### config.mk
export PLATFORM = asap7
export DESIGN_NAME = rf_wb_arb
export DESIGN_NICKNAME = d
export VERILOG_FILES = /design/src/rtl/rf_wb_arb.sv
export SDC_FILE = /design/constraint.sdc
export NUM_CORES = 1
export LEC_CHECK = 0
export BUFFER_PORTS_ARGS = -buffer_cell BUFx2_ASAP7_75t_R
export CAP_MARGIN = 10
export CORE_UTILIZATION = 50
export CORNER = TC
export CTS_CLUSTER_DIAMETER = 20
export DETAILED_ROUTE_END_ITERATION = 12
export PLACE_DENSITY = 0.72
export SLEW_MARGIN = 30
export SYNTH_ARGS = -nofsm -noshare
export SYNTH_HDL_FRONTEND = slang
export SYNTH_SLANG_ARGS = --single-unit
### constraint.sdc
# times in ps, capacitances in fF
create_clock -name clk -period 489 [get_ports clk]
set_input_delay 97.8 -clock clk [delete_from_list [all_inputs] [get_ports clk]]
set_output_delay 97.8 -clock clk [all_outputs]
set_load 0.5 [all_outputs]
### src/rtl/rf_wb_arb.sv
// Register-file write-port arbiter: in-order writeback (A) vs. FIFO-buffered long-latency unit (B).
// Optional same-cycle B bypass on an idle port is enabled by defining RF_WB_ARB_BYPASS_EN.
module rf_wb_arb #(
  parameter int unsigned DATA_W       = 32,
  parameter int unsigned ADDR_W       = 5,
  parameter int unsigned DEPTH        = 4,
  parameter int unsigned STARVE_LIMIT = 8
) (
  input  logic                  clk,
  input  logic                  rst,
  input  logic                  a_valid,
  output logic                  a_ready,
  input  logic [ADDR_W-1:0]     a_rd,
  input  logic [DATA_W-1:0]     a_data,
  input  logic                  b_valid,
  output logic                  b_ready,
  input  logic [ADDR_W-1:0]     b_rd,
  input  logic [DATA_W-1:0]     b_data,
  output logic [ADDR_W-1:0]     rf_rd,
  output logic                  rf_write_e,
  output logic [DATA_W-1:0]     rf_write_d,
  output logic [(1<<ADDR_W)-1:0] b_pending_mask
);

  localparam int unsigned PTR_W = $clog2(DEPTH);
  localparam int unsigned CNT_W = PTR_W + 1;
  localparam int unsigned NREG  = 1 << ADDR_W;
  localparam int unsigned ST_W  = $clog2(STARVE_LIMIT + 1);

  logic [ADDR_W-1:0] fifo_rd_q   [DEPTH];
  logic [DATA_W-1:0] fifo_data_q [DEPTH];
  logic [PTR_W-1:0]  wptr_q, rptr_q;
  logic [CNT_W-1:0]  count_q, count_d;
  logic [ST_W-1:0]   starve_q, starve_d;

  logic              out_we_q, out_b_q;
  logic [ADDR_W-1:0] out_rd_q;
  logic [DATA_W-1:0] out_data_q;

  logic              b_present, full, force_b, bypass;
  logic              grant_a, pop, push, grant;
  logic [ADDR_W-1:0] sel_rd;
  logic [DATA_W-1:0] sel_data;
  logic [NREG-1:0]   mask_d;
  logic [PTR_W-1:0]  mask_idx;

  assign b_present = (count_q != '0);
  assign full      = (count_q == CNT_W'(DEPTH));
  assign b_ready   = !rst && !full;
  assign force_b   = (starve_q == ST_W'(STARVE_LIMIT)) && b_present;
  assign a_ready   = !rst && !force_b;

`ifdef RF_WB_ARB_BYPASS_EN
  // Idle port and empty FIFO: send B straight to the output stage, skipping the FIFO.
  assign bypass = !rst && !b_present && !a_valid && b_valid;
`else
  assign bypass = 1'b0;
`endif

  assign grant_a = !rst && a_valid && !force_b;
  assign pop     = !rst && b_present && !grant_a;
  assign push    = b_valid && b_ready && !bypass;
  assign grant   = grant_a || pop || bypass;
  assign count_d = count_q + CNT_W'(push) - CNT_W'(pop);

  always_comb begin
    sel_rd   = fifo_rd_q[rptr_q];
    sel_data = fifo_data_q[rptr_q];
    if (grant_a) begin
      sel_rd   = a_rd;
      sel_data = a_data;
    end else if (bypass) begin
      sel_rd   = b_rd;
      sel_data = b_data;
    end
  end

  always_comb begin
    starve_d = starve_q;
    if (!b_present || pop) begin
      starve_d = '0;
    end else if (starve_q != ST_W'(STARVE_LIMIT)) begin
      starve_d = starve_q + ST_W'(1);
    end
  end

  always_ff @(posedge clk) begin
    if (rst) begin
      wptr_q     <= '0;
      rptr_q     <= '0;
      count_q    <= '0;
      starve_q   <= '0;
      out_we_q   <= 1'b0;
      out_b_q    <= 1'b0;
      out_rd_q   <= '0;
      out_data_q <= '0;
    end else begin
      if (push) wptr_q <= wptr_q + PTR_W'(1);
      if (pop)  rptr_q <= rptr_q + PTR_W'(1);
      count_q  <= count_d;
      starve_q <= starve_d;
      if (grant) begin
        out_rd_q   <= sel_rd;
        out_data_q <= sel_data;
        // x0 writes complete their handshake but never reach the register file.
        out_we_q   <= (sel_rd != '0);
        out_b_q    <= !grant_a;
      end else begin
        out_we_q <= 1'b0;
        out_b_q  <= 1'b0;
      end
    end
  end

  always_ff @(posedge clk) begin
    if (push) begin
      fifo_rd_q[wptr_q]   <= b_rd;
      fifo_data_q[wptr_q] <= b_data;
    end
  end

  always_comb begin
    mask_d   = '0;
    mask_idx = rptr_q;
    for (int unsigned i = 0; i < DEPTH; i++) begin
      mask_idx = rptr_q + PTR_W'(i);
      if (CNT_W'(i) < count_q) mask_d[fifo_rd_q[mask_idx]] = 1'b1;
    end
    if (out_we_q && out_b_q) mask_d[out_rd_q] = 1'b1;
    mask_d[0] = 1'b0;
  end

  assign b_pending_mask = mask_d;
  assign rf_rd          = out_rd_q;
  assign rf_write_e     = out_we_q;
  assign rf_write_d     = out_data_q;

endmodule

==> results of run 1 <==
## cell usage after synthesis, drive strengths merged, types with 2 or more instances
master  number  share of area [%]
AND2        33                1.7
AND3       146                7.3
AND4        81                4.7
AO21       197                9.8
AO211       35                4.7
AO32        32                2.1
AOI211      17                1.7
AOI22        8               0.67
BUF        133                6.5
DFFHQN     200                 33
INV        128                3.2
NAND2       63                3.1
NAND3        3               0.35
NOR2       103                5.1
NOR3         5               0.46
OA21        52                3.0
OA211       91                6.1
OA31         2               0.25
OAI21       14               0.93
OR2          3               0.15
OR3         39                1.9
OR4         32                1.9
XNOR2        5               0.46
## worst paths after layout
check,from,slack (ps),to
hold / removal,rst,24,count_q[1]$_SDFF_PP0_
setup reg to reg,flip-flop,91,rf_write_d[0]$_SDFFE_PP0P_
hold reg to reg,fifo_data_q[2][20]$_DFFE_PP_,51,fifo_data_q[2][20]$_DFFE_PP_
setup / recovery,rptr_q[0]$_SDFFE_PP0P_,-9,b_pending_mask[13]
## repair_timing
| item | in CTS | in global routing |
|---|---|---|
| setup buffers | 21 | 3 |
| gates cloned | 4 | 0 |
| gates resized for setup | 25 | 16 |
| pin swaps | 36 | 28 |
| setup endpoints to repair | 31 | 31 |
## registers in the layout (all words and copies together) (netlist names), named ones only
signal / flops
out_b_q: 1
rptr_q: 2
count_q: 3
starve_q: 4
rf_write_e: 1
fifo_rd_q: 20
rf_rd: 5
fifo_data_q: 128
rf_write_d: 32
wptr_q: 2
## layout make-up
type,count,area (um^2)
clock buffers,19,4.01
clock inverters,13,2.84
fillers,1886,155
inverters,128,5.67
multi-input cells,968,101
flip-flops and latches,200,58.4
well taps,138,4.02
tie cells,1,0.0437
repair buffers,202,17.0
## stage by stage
stage	worst slack (ps)	total power [mW]	std cells
floorplan	104	1.68	1427
global placement	49.9	1.81	1609
detailed placement	43.3	1.82	1609
CTS	-3.51	2.26	1666
global route	-17.9	2.34	1669
finish	-9.05	2.28	1669
## routing by layer
| layer | up-vias | GRT usage [%] | wire [um] |
|---|---|---|---|
| M7 | - | 0 | 0 |
| M6 | 0 | 0 | 0 |
| M5 | 0 | 2.44 | 121 |
| M4 | 146 | 3.37 | 566 |
| M3 | 1163 | 22.1 | 1960 |
| M2 | 7422 | 28.7 | 1620 |
| M1 | 5302 | - | - |
## report_power, final
group	switching (mW)	internal (mW)
combinational	0.491	0.480
clock	0.211	0.194
sequential	0.136	0.772
## logic make-up after synthesis
group,after synthesis,synth area share (%)
compound gates,449,29.3
xor+xnor,6,0.549
fa+ha+maj,1,0.116
buf+inv,261,9.74
flops,200,33.3
other cells,1,0.0250
simple gates,509,27.0
==> impl_metrics.yaml, run 1 <==
status:
  outcome: "finished with violations"
  violations: "negative setup slack"
drt:
  vias: 14033
  wirelength_um: 4270
  drt_iter0_drc: 443
  drc: 0
  detail-route-antenna-nets: 0
  wl_per_cell_um: 2.56
  drt-pass1-iter-count: 4
  vias_per_cell: 8.41
sta:
  final_hold_viol_count: 0
  tns_ps: -147
  setup_viol: 31
  max_slew_margin_pct: 33.2
  rsz0062_at_grt: "true"
  fmax_mhz: 2010
  worst_pin_slew_ps: 214
  timing.final.ws_setup_ps: -9.05
  finalCriticalPeriod_ps: 498
  drv_slew: 0
  period_share_pct: 102
  timing.hold.ws_ps: 24.0
  finalClockSkew_ps: 7.07
critical_path:
  slowest_delay_ps: 62
  worstSetupStartpointType: "flip-flop"
  cp_data_arrival_time_ps: 400
  end_kind: "output port"
  required_ps: 391
  crit_cells: 7
  critPathTopFamily: "simple AND/OR/NAND/NOR gates"
  worstPathMaxFanout: 41
  critPathSlowestCell: "DFFHQNx1"
  r2r_cells: 7
  path_cells: "BUFx10, AND2x4, AO211x2, OA211x2, AND3x1, OR4x1, BUFx3"
  crit_buf_inv: 2
  worstSetupPathType: "flip-flop to output port"
floorplanning:
  die_w_um: 20.7
  start_util_pct: 50.4
  dieArea_um2: 429
  ios: 150
  rows: 69
  coreArea_um2: 348
  die_h_um: 20.7
synth:
  yosysUniqueCellTypes: 36
  synthesis.area_um2: 175
  ys.flop_type: "DFFHQNx1"
  syn_inst: 1427
  syn-num-nets: 1506
  synthArstFlopShare_pct: 0
  yosys_warnings: 1
  seq_area_frac_synth_pct: 33.3
  avgSynthCellArea_um2: 0.123
  ys_ff_latch: 200
cts:
  h-tree-depth: 4
  clk_latency_ps: 90
  cts.sinks: 200
  cts_max_path_buffers: 2
  cts_root_buffer: "BUFx4"
  clkTransAtPathRegs_ps: 20
  cts_hold_buf: 0
  numCtsBuffers: 17
  cts_tree: "built"
layout:
  fin_area_um2: 193
  layout.nets: 1597
  final_cell_mix: "AO21x1 (197), DFFHQNx1 (197), AND3x1 (145), BUFx2 (134), INVx1 (125)"
  drive_gt1_share_pct: 31.0
  final_util_pct: 55.5
  area_delta_synth_final_pct: 10.2
  antenna_cells: 0
placed_design:
  io_buffers: 148
  post-dp-hpwl_um: 2850
  placed_area_um2: 182
  place.gp.congestion: 0.594
grt:
  grt_max_degree: 96
  grt_pass1_vias: 12164
  grt_pass1_wl_um: 6450
  groute.usage.overall_pct: 11.6
  overflow: 0
power:
  vdd_drop_max_v: 0.00413
  powerDensity_nw_per_um2: 11800
  leakage_nw: 180
flow_run:
  max_cap_violations: 0
worst_hold_path:
  hold_path_class: "primary input to flip-flop"
  hold_path_depth: 2
Power figures use the tool's default switching activity.
==> run 2: changes to the inputs <==
==> constraint.sdc (replaced) <==
# times in ps, capacitances in fF
create_clock -name clk -period 489 [get_ports clk]
set_input_delay 97.8 -clock clk [delete_from_list [all_inputs] [get_ports clk]]
set_output_delay 97.8 -clock clk [all_outputs]
set_load 2 [all_outputs]
==> run 2 against run 1 <==
Compared with the run above: the flow still finishes with violations (negative setup slack); highest routed layer is now M6; sequential share of layout area decreased by 0.19 points; clock-buffer cell count increased by 1; core utilization rose by 0.36 points; wire length is 2.3% higher; global-route usage is 0.27 points higher; die area unchanged.
==> impl_metrics.yaml, run 2 (synthesis gave the netlist of run 1 again) <==
drt:
  vias: 14169
  wl_m4_um: 590
  detail-route-antenna-nets: 0
  vias_per_cell: 8.44
  route.m3.wl_um: 1950
  drt-pass1-iter-count: 4
  wirelength_um: 4370
  wl_per_cell_um: 2.60
  drt_iter0_drc: 442
  drc: 0
  drt-m2-wl_um: 1680
grt:
  groute.usage.overall_pct: 11.9
  grt_max_degree: 128
  grt_pass1_wl_um: 6570
  grt_pass1_vias: 12242
  overflow: 0
cts:
  cts_tree: "built"
  clkTransAtPathRegs_ps: 20
  cts_max_path_buffers: 2
  cts.sinks: 200
  numCtsBuffers: 17
  cts_hold_buf: 0
  h-tree-depth: 4
  clk_latency_ps: 89
  cts_root_buffer: "BUFx4"
critical_path:
  end_kind: "output port"
  required_ps: 391
  worstPathMaxFanout: 10
  worstSetupStartpointType: "flip-flop"
  r2r_cells: 9
  rrSetupSlack_ps: 68
  cp_data_arrival_time_ps: 401
  regToRegEndpoint: "rf_write_d[16]$_SDFFE_PP0P_"
  worstSetupPathType: "flip-flop to output port"
placed_design:
  post-dp-hpwl_um: 2840
  io_buffers: 148
  place.gp.congestion: 0.576
  place_ws_ps: 48.5
  placed_area_um2: 181
sta:
  rsz0062_at_grt: "true"
  timing.final.ws_setup_ps: -9.38
  worst_pin_slew_ps: 134
  period_share_pct: 102
  timing.hold.ws_ps: 24.2
  finalClockSkew_ps: 7.59
  final_hold_viol_count: 0
  max_slew_margin_pct: 58.0
  finalCriticalPeriod_ps: 498
  tns_ps: -100
  drv_slew: 0
  fmax_mhz: 2010
  setup_viol: 29
floorplanning:
  die_h_um: 20.7
  die_w_um: 20.7
  rows: 69
  coreArea_um2: 348
  dieArea_um2: 429
  ios: 150
  start_util_pct: 50.4
layout:
  antenna_cells: 0
  fin_area_um2: 194
  regMostFlops: "fifo_data_q"
  multi_input_area_um2: 101
  layout.nets: 1606
  nFillCells: 1775
  regArea_um2: 58.4
  final_cell_mix: "AO21x1 (197), DFFHQNx1 (196), AND3x1 (145), BUFx2 (131), INVx1 (125)"
  area_delta_synth_final_pct: 10.9
  drive_gt1_share_pct: 31.7
  layout_commonest_cell: "AO21x1"
  largest_reg_flops: 128
worst_hold_path:
  hp-start: "rst"
  hold_path_class: "primary input to flip-flop"
  hold_end: "count_q[1]$_SDFF_PP0_"
  hold_path_depth: 2
power:
  powerDensity_nw_per_um2: 11800
  vdd_drop_max_v: 0.00386
  power_mw: 2.30
  leakage_nw: 185
flow_run:
  max_cap_violations: 0
status:
  violations: "negative setup slack"
  outcome: "finished with violations"
## run 2: layout make-up
class                           count  area share, %
Multi-Input combinational cell    969           51.9
Sequential cell                   200           30.0
Timing Repair Buffer              209           9.73
Inverter                          128           2.95
Tap cell                          138           2.07
Clock buffer                       20           2.05
Clock inverter                     12           1.20
Timing Repair inverter              1         0.0450
Tie cell                            1         0.0225
## run 2: worst max-delay path by stage
stage	depth (start not counted)	slack [ps]	end	start
after floorplan	10	104	count_q[2]$_SDFF_PP0_	rst
after global routing	9	-19	b_pending_mask[8]	rptr_q[0]$_SDFFE_PP0P_
after detailed placement	6	48	b_pending_mask[12]	flip-flop
after global placement	6	52	b_pending_mask[12]	flip-flop
after CTS	9	-3	b_pending_mask[11]	rptr_q[0]$_SDFFE_PP0P_
final	8	-9	b_pending_mask[8]	rptr_q[0]$_SDFFE_PP0P_
## run 2: power by group
group	leakage (nW)	total, mW	switching (mW)	internal, mW
Combinational	131	1.00	0.512	0.488
Clock	7.90	0.393	0.205	0.188
Sequential	45.3	0.909	0.137	0.772
## run 2: per-stage QoR
step / cells / util, %
after CTS: 1670 / 55.3
after floorplan: 1427 / -
after global placement: 1607 / 52.1
after global routing: 1678 / 55.9
final: 1678 / 55.9
after detailed placement: 1607 / 52.1
## run 2: repair_timing
item | CTS | global route
pin swaps | 33 | 33
gates cloned | 9 | 1
setup buffers | 22 | 5
resized for setup | 45 | 17
setup endpoints to repair | 31 | 31
## run 2: layer usage
metal	track usage [%]	up-vias	share of wire [%]
M1	-	5323	-
M2	29.7	7411	38
M3	22.1	1244	45
M4	3.65	187	14
M5	2.60	4	3.2
M6	0	0	0.046
M7	0	-	0
## run 2: worst max-delay path, stage by stage, from the launching register on
cell      delay (ps)
DFFHQNx2          67
BUFx6f            27
BUFx6f            22
AND2x4            22
AO211x2           30
OA211x2           54
AND3x1            25
OR4x1             38
BUFx3             22
==> run 3: changes to the inputs <==
--- a/config.mk
+++ b/config.mk
@@ -11,7 +11,7 @@
 export CORNER = TC
 export CTS_CLUSTER_DIAMETER = 20
 export DETAILED_ROUTE_END_ITERATION = 12
-export PLACE_DENSITY = 0.72
+export PLACE_DENSITY = 0.75
 export SLEW_MARGIN = 30
 export SYNTH_ARGS = -nofsm -noshare
 export SYNTH_HDL_FRONTEND = slang
==> constraint.sdc (replaced) <==
# times in ps, capacitances in fF
create_clock -name clk -period 450 [get_ports clk]
set_input_delay 90 -clock clk [delete_from_list [all_inputs] [get_ports clk]]
set_output_delay 90 -clock clk [all_outputs]
set_load 2 [all_outputs]
==> run 3 against run 2 <==
Compared with the run above: the run still ends with negative setup slack unresolved; highest routed layer is now M5; critical path type unchanged; wire length shrank 2.9%; via count shrank 0.76%; register-to-register slack lost 23 ps; total power increased by 11%; combinational power rose by 9%; die area is the same; clock power up 22%; non-clock buffer count increased by 1.
==> impl_metrics.yaml, run 3 (synthesis gave the netlist of run 1 again) <==
floorplanning:
  start_util_pct: 50.4
  dieArea_um2: 429
  die_w_um: 20.7
  ios: 150
  rows: 69
  die_h_um: 20.7
  coreArea_um2: 348
worst_hold_path:
  hold_path_depth: 2
  hold_path_class: "primary input to flip-flop"
sta:
  rsz0062_at_grt: "true"
  timing.final.ws_setup_ps: -40.7
  fmax_mhz: 2040
  finalClockSkew_ps: 7.88
  final_hold_viol_count: 0
  period_share_pct: 109
  max_slew_margin_pct: 48.0
  drv_slew: 0
  finalCriticalPeriod_ps: 491
  setup_viol: 31
  worst_pin_slew_ps: 166
grt:
  grtUsagem4_pct: 2.67
  overflow: 0
  grtUsagem2_pct: 28.7
  m3_usage_pct: 21.0
  top_usage_layer: "M2"
  grt_max_degree: 128
  grt_pass1_wl_um: 6270
  grt_pass1_vias: 11791
  groute.usage.overall_pct: 11.2
cts:
  numCtsBuffers: 17
  cts.sinks: 200
  clk_latency_ps: 90
  cts_tree: "built"
  h-tree-depth: 4
  cts_max_path_buffers: 2
  clkTransAtPathRegs_ps: 21
  cts_root_buffer: "BUFx4"
drt:
  wl_per_cell_um: 2.52
  vias_per_cell: 8.37
  detail-route-antenna-nets: 0
  wirelength_um: 4240
  vias: 14061
  drt_iter0_drc: 379
  drc: 0
  drt-pass1-iter-count: 4
placed_design:
  place.gp.congestion: 0.591
  post-dp-hpwl_um: 2810
  io_buffers: 148
  place_ws_ps: 25.7
layout:
  drive_gt1_share_pct: 31.6
  final_cell_mix: "AO21x1 (197), DFFHQNx1 (197), AND3x1 (145), INVx1 (125), BUFx2 (120)"
  layout.nets: 1608
  regMostFlops: "fifo_data_q"
  area_delta_synth_final_pct: 11.4
  nFillCells: 1776
  largest_reg_flops: 128
  antenna_cells: 0
status:
  violations: "negative setup slack"
  outcome: "finished with violations"
power:
  vdd_drop_max_v: 0.00427
  power_mw: 2.55
  powerDensity_nw_per_um2: 13100
  leakage_nw: 187
critical_path:
  end_kind: "output port"
  worstPathMaxFanout: 8
  worstSetupPathType: "flip-flop to output port"
  r2r_cells: 8
  cp_data_arrival_time_ps: 401
  worstSetupStartpointType: "flip-flop"
  required_ps: 360
flow_run:
  max_cap_violations: 0
[run 3: changes by cell type in the layout (fill, tap and decap cells not counted), sizes merged]
cell | before | now
CKINVDC | 4 | 2
INV | 137 | 134
NOR3 | 5 | 6
BUF | 229 | 235
[run 3: final timing paths]
path / slack [ps] / from / endpoint
max: -41 / flip-flop / b_pending_mask[18]
min reg2reg: 51 / fifo_data_q[2][20]$_DFFE_PP_ / fifo_data_q[2][20]$_DFFE_PP_
max reg2reg: 46 / count_q[1]$_SDFF_PP0_ / count_q[2]$_SDFF_PP0_
min: 13 / rst / count_q[1]$_SDFF_PP0_
[run 3: what timing repair did]
action                     CTS  global route
pin swaps                   64            32
hold buffers                 0             0
resized for setup           51            24
setup buffers               20             8
setup endpoints to repair   31            31
cloned                       5             5
[run 3: per-layer routing]
layer | up-vias | routed length [um]
M7 | - | 0
M6 | 0 | 0
M5 | 0 | 135
M4 | 140 | 528
M3 | 1117 | 1930
M2 | 7474 | 1640
M1 | 5330 | -
[run 3: critical path: stages, from the launching register on]
cell and delay [ps]:
DFFHQNx3 85, BUFx6f 31, AND2x4 20, AO211x2 30
OA211x2 52, AO32x1 37, OR4x1 34, BUFx3 21
[run 3: power breakdown]
part | switching (mW) | internal (mW) | leakage (nW) | total [mW]
sequential | 0.146 | 0.840 | 45.2 | 0.986
clock | 0.204 | 0.276 | 9.53 | 0.480
combinational | 0.550 | 0.535 | 132 | 1.09
[run 3: cell type report]
cell class              instances  area (um^2)  area share [%]
multi-input cells             970          101            51.9
flip-flops and latches        200         58.4            29.9
repair buffers                210         18.7            9.61
inverters                     128         5.73            2.94
clock buffers                  25         5.67            2.91
well taps                     138         4.02            2.06
clock inverters                 7         1.14           0.583
repair inverters                1       0.0729          0.0373
tie cells                       1       0.0437          0.0224
[run 3: through the flow]
stage               util (%)  cells  hold WS (ps)  instance area (um^2)  TNS [ps]
floorplan                  -   1427          50.3                   175         0
global placement        52.1   1608          51.6                   181         0
detailed placement      52.1   1608          51.9                   181         0
CTS                     55.2   1665          14.8                   192      -948
global route            56.1   1680          7.60                   195     -1407
finish                  56.1   1680          12.7                   195     -1138
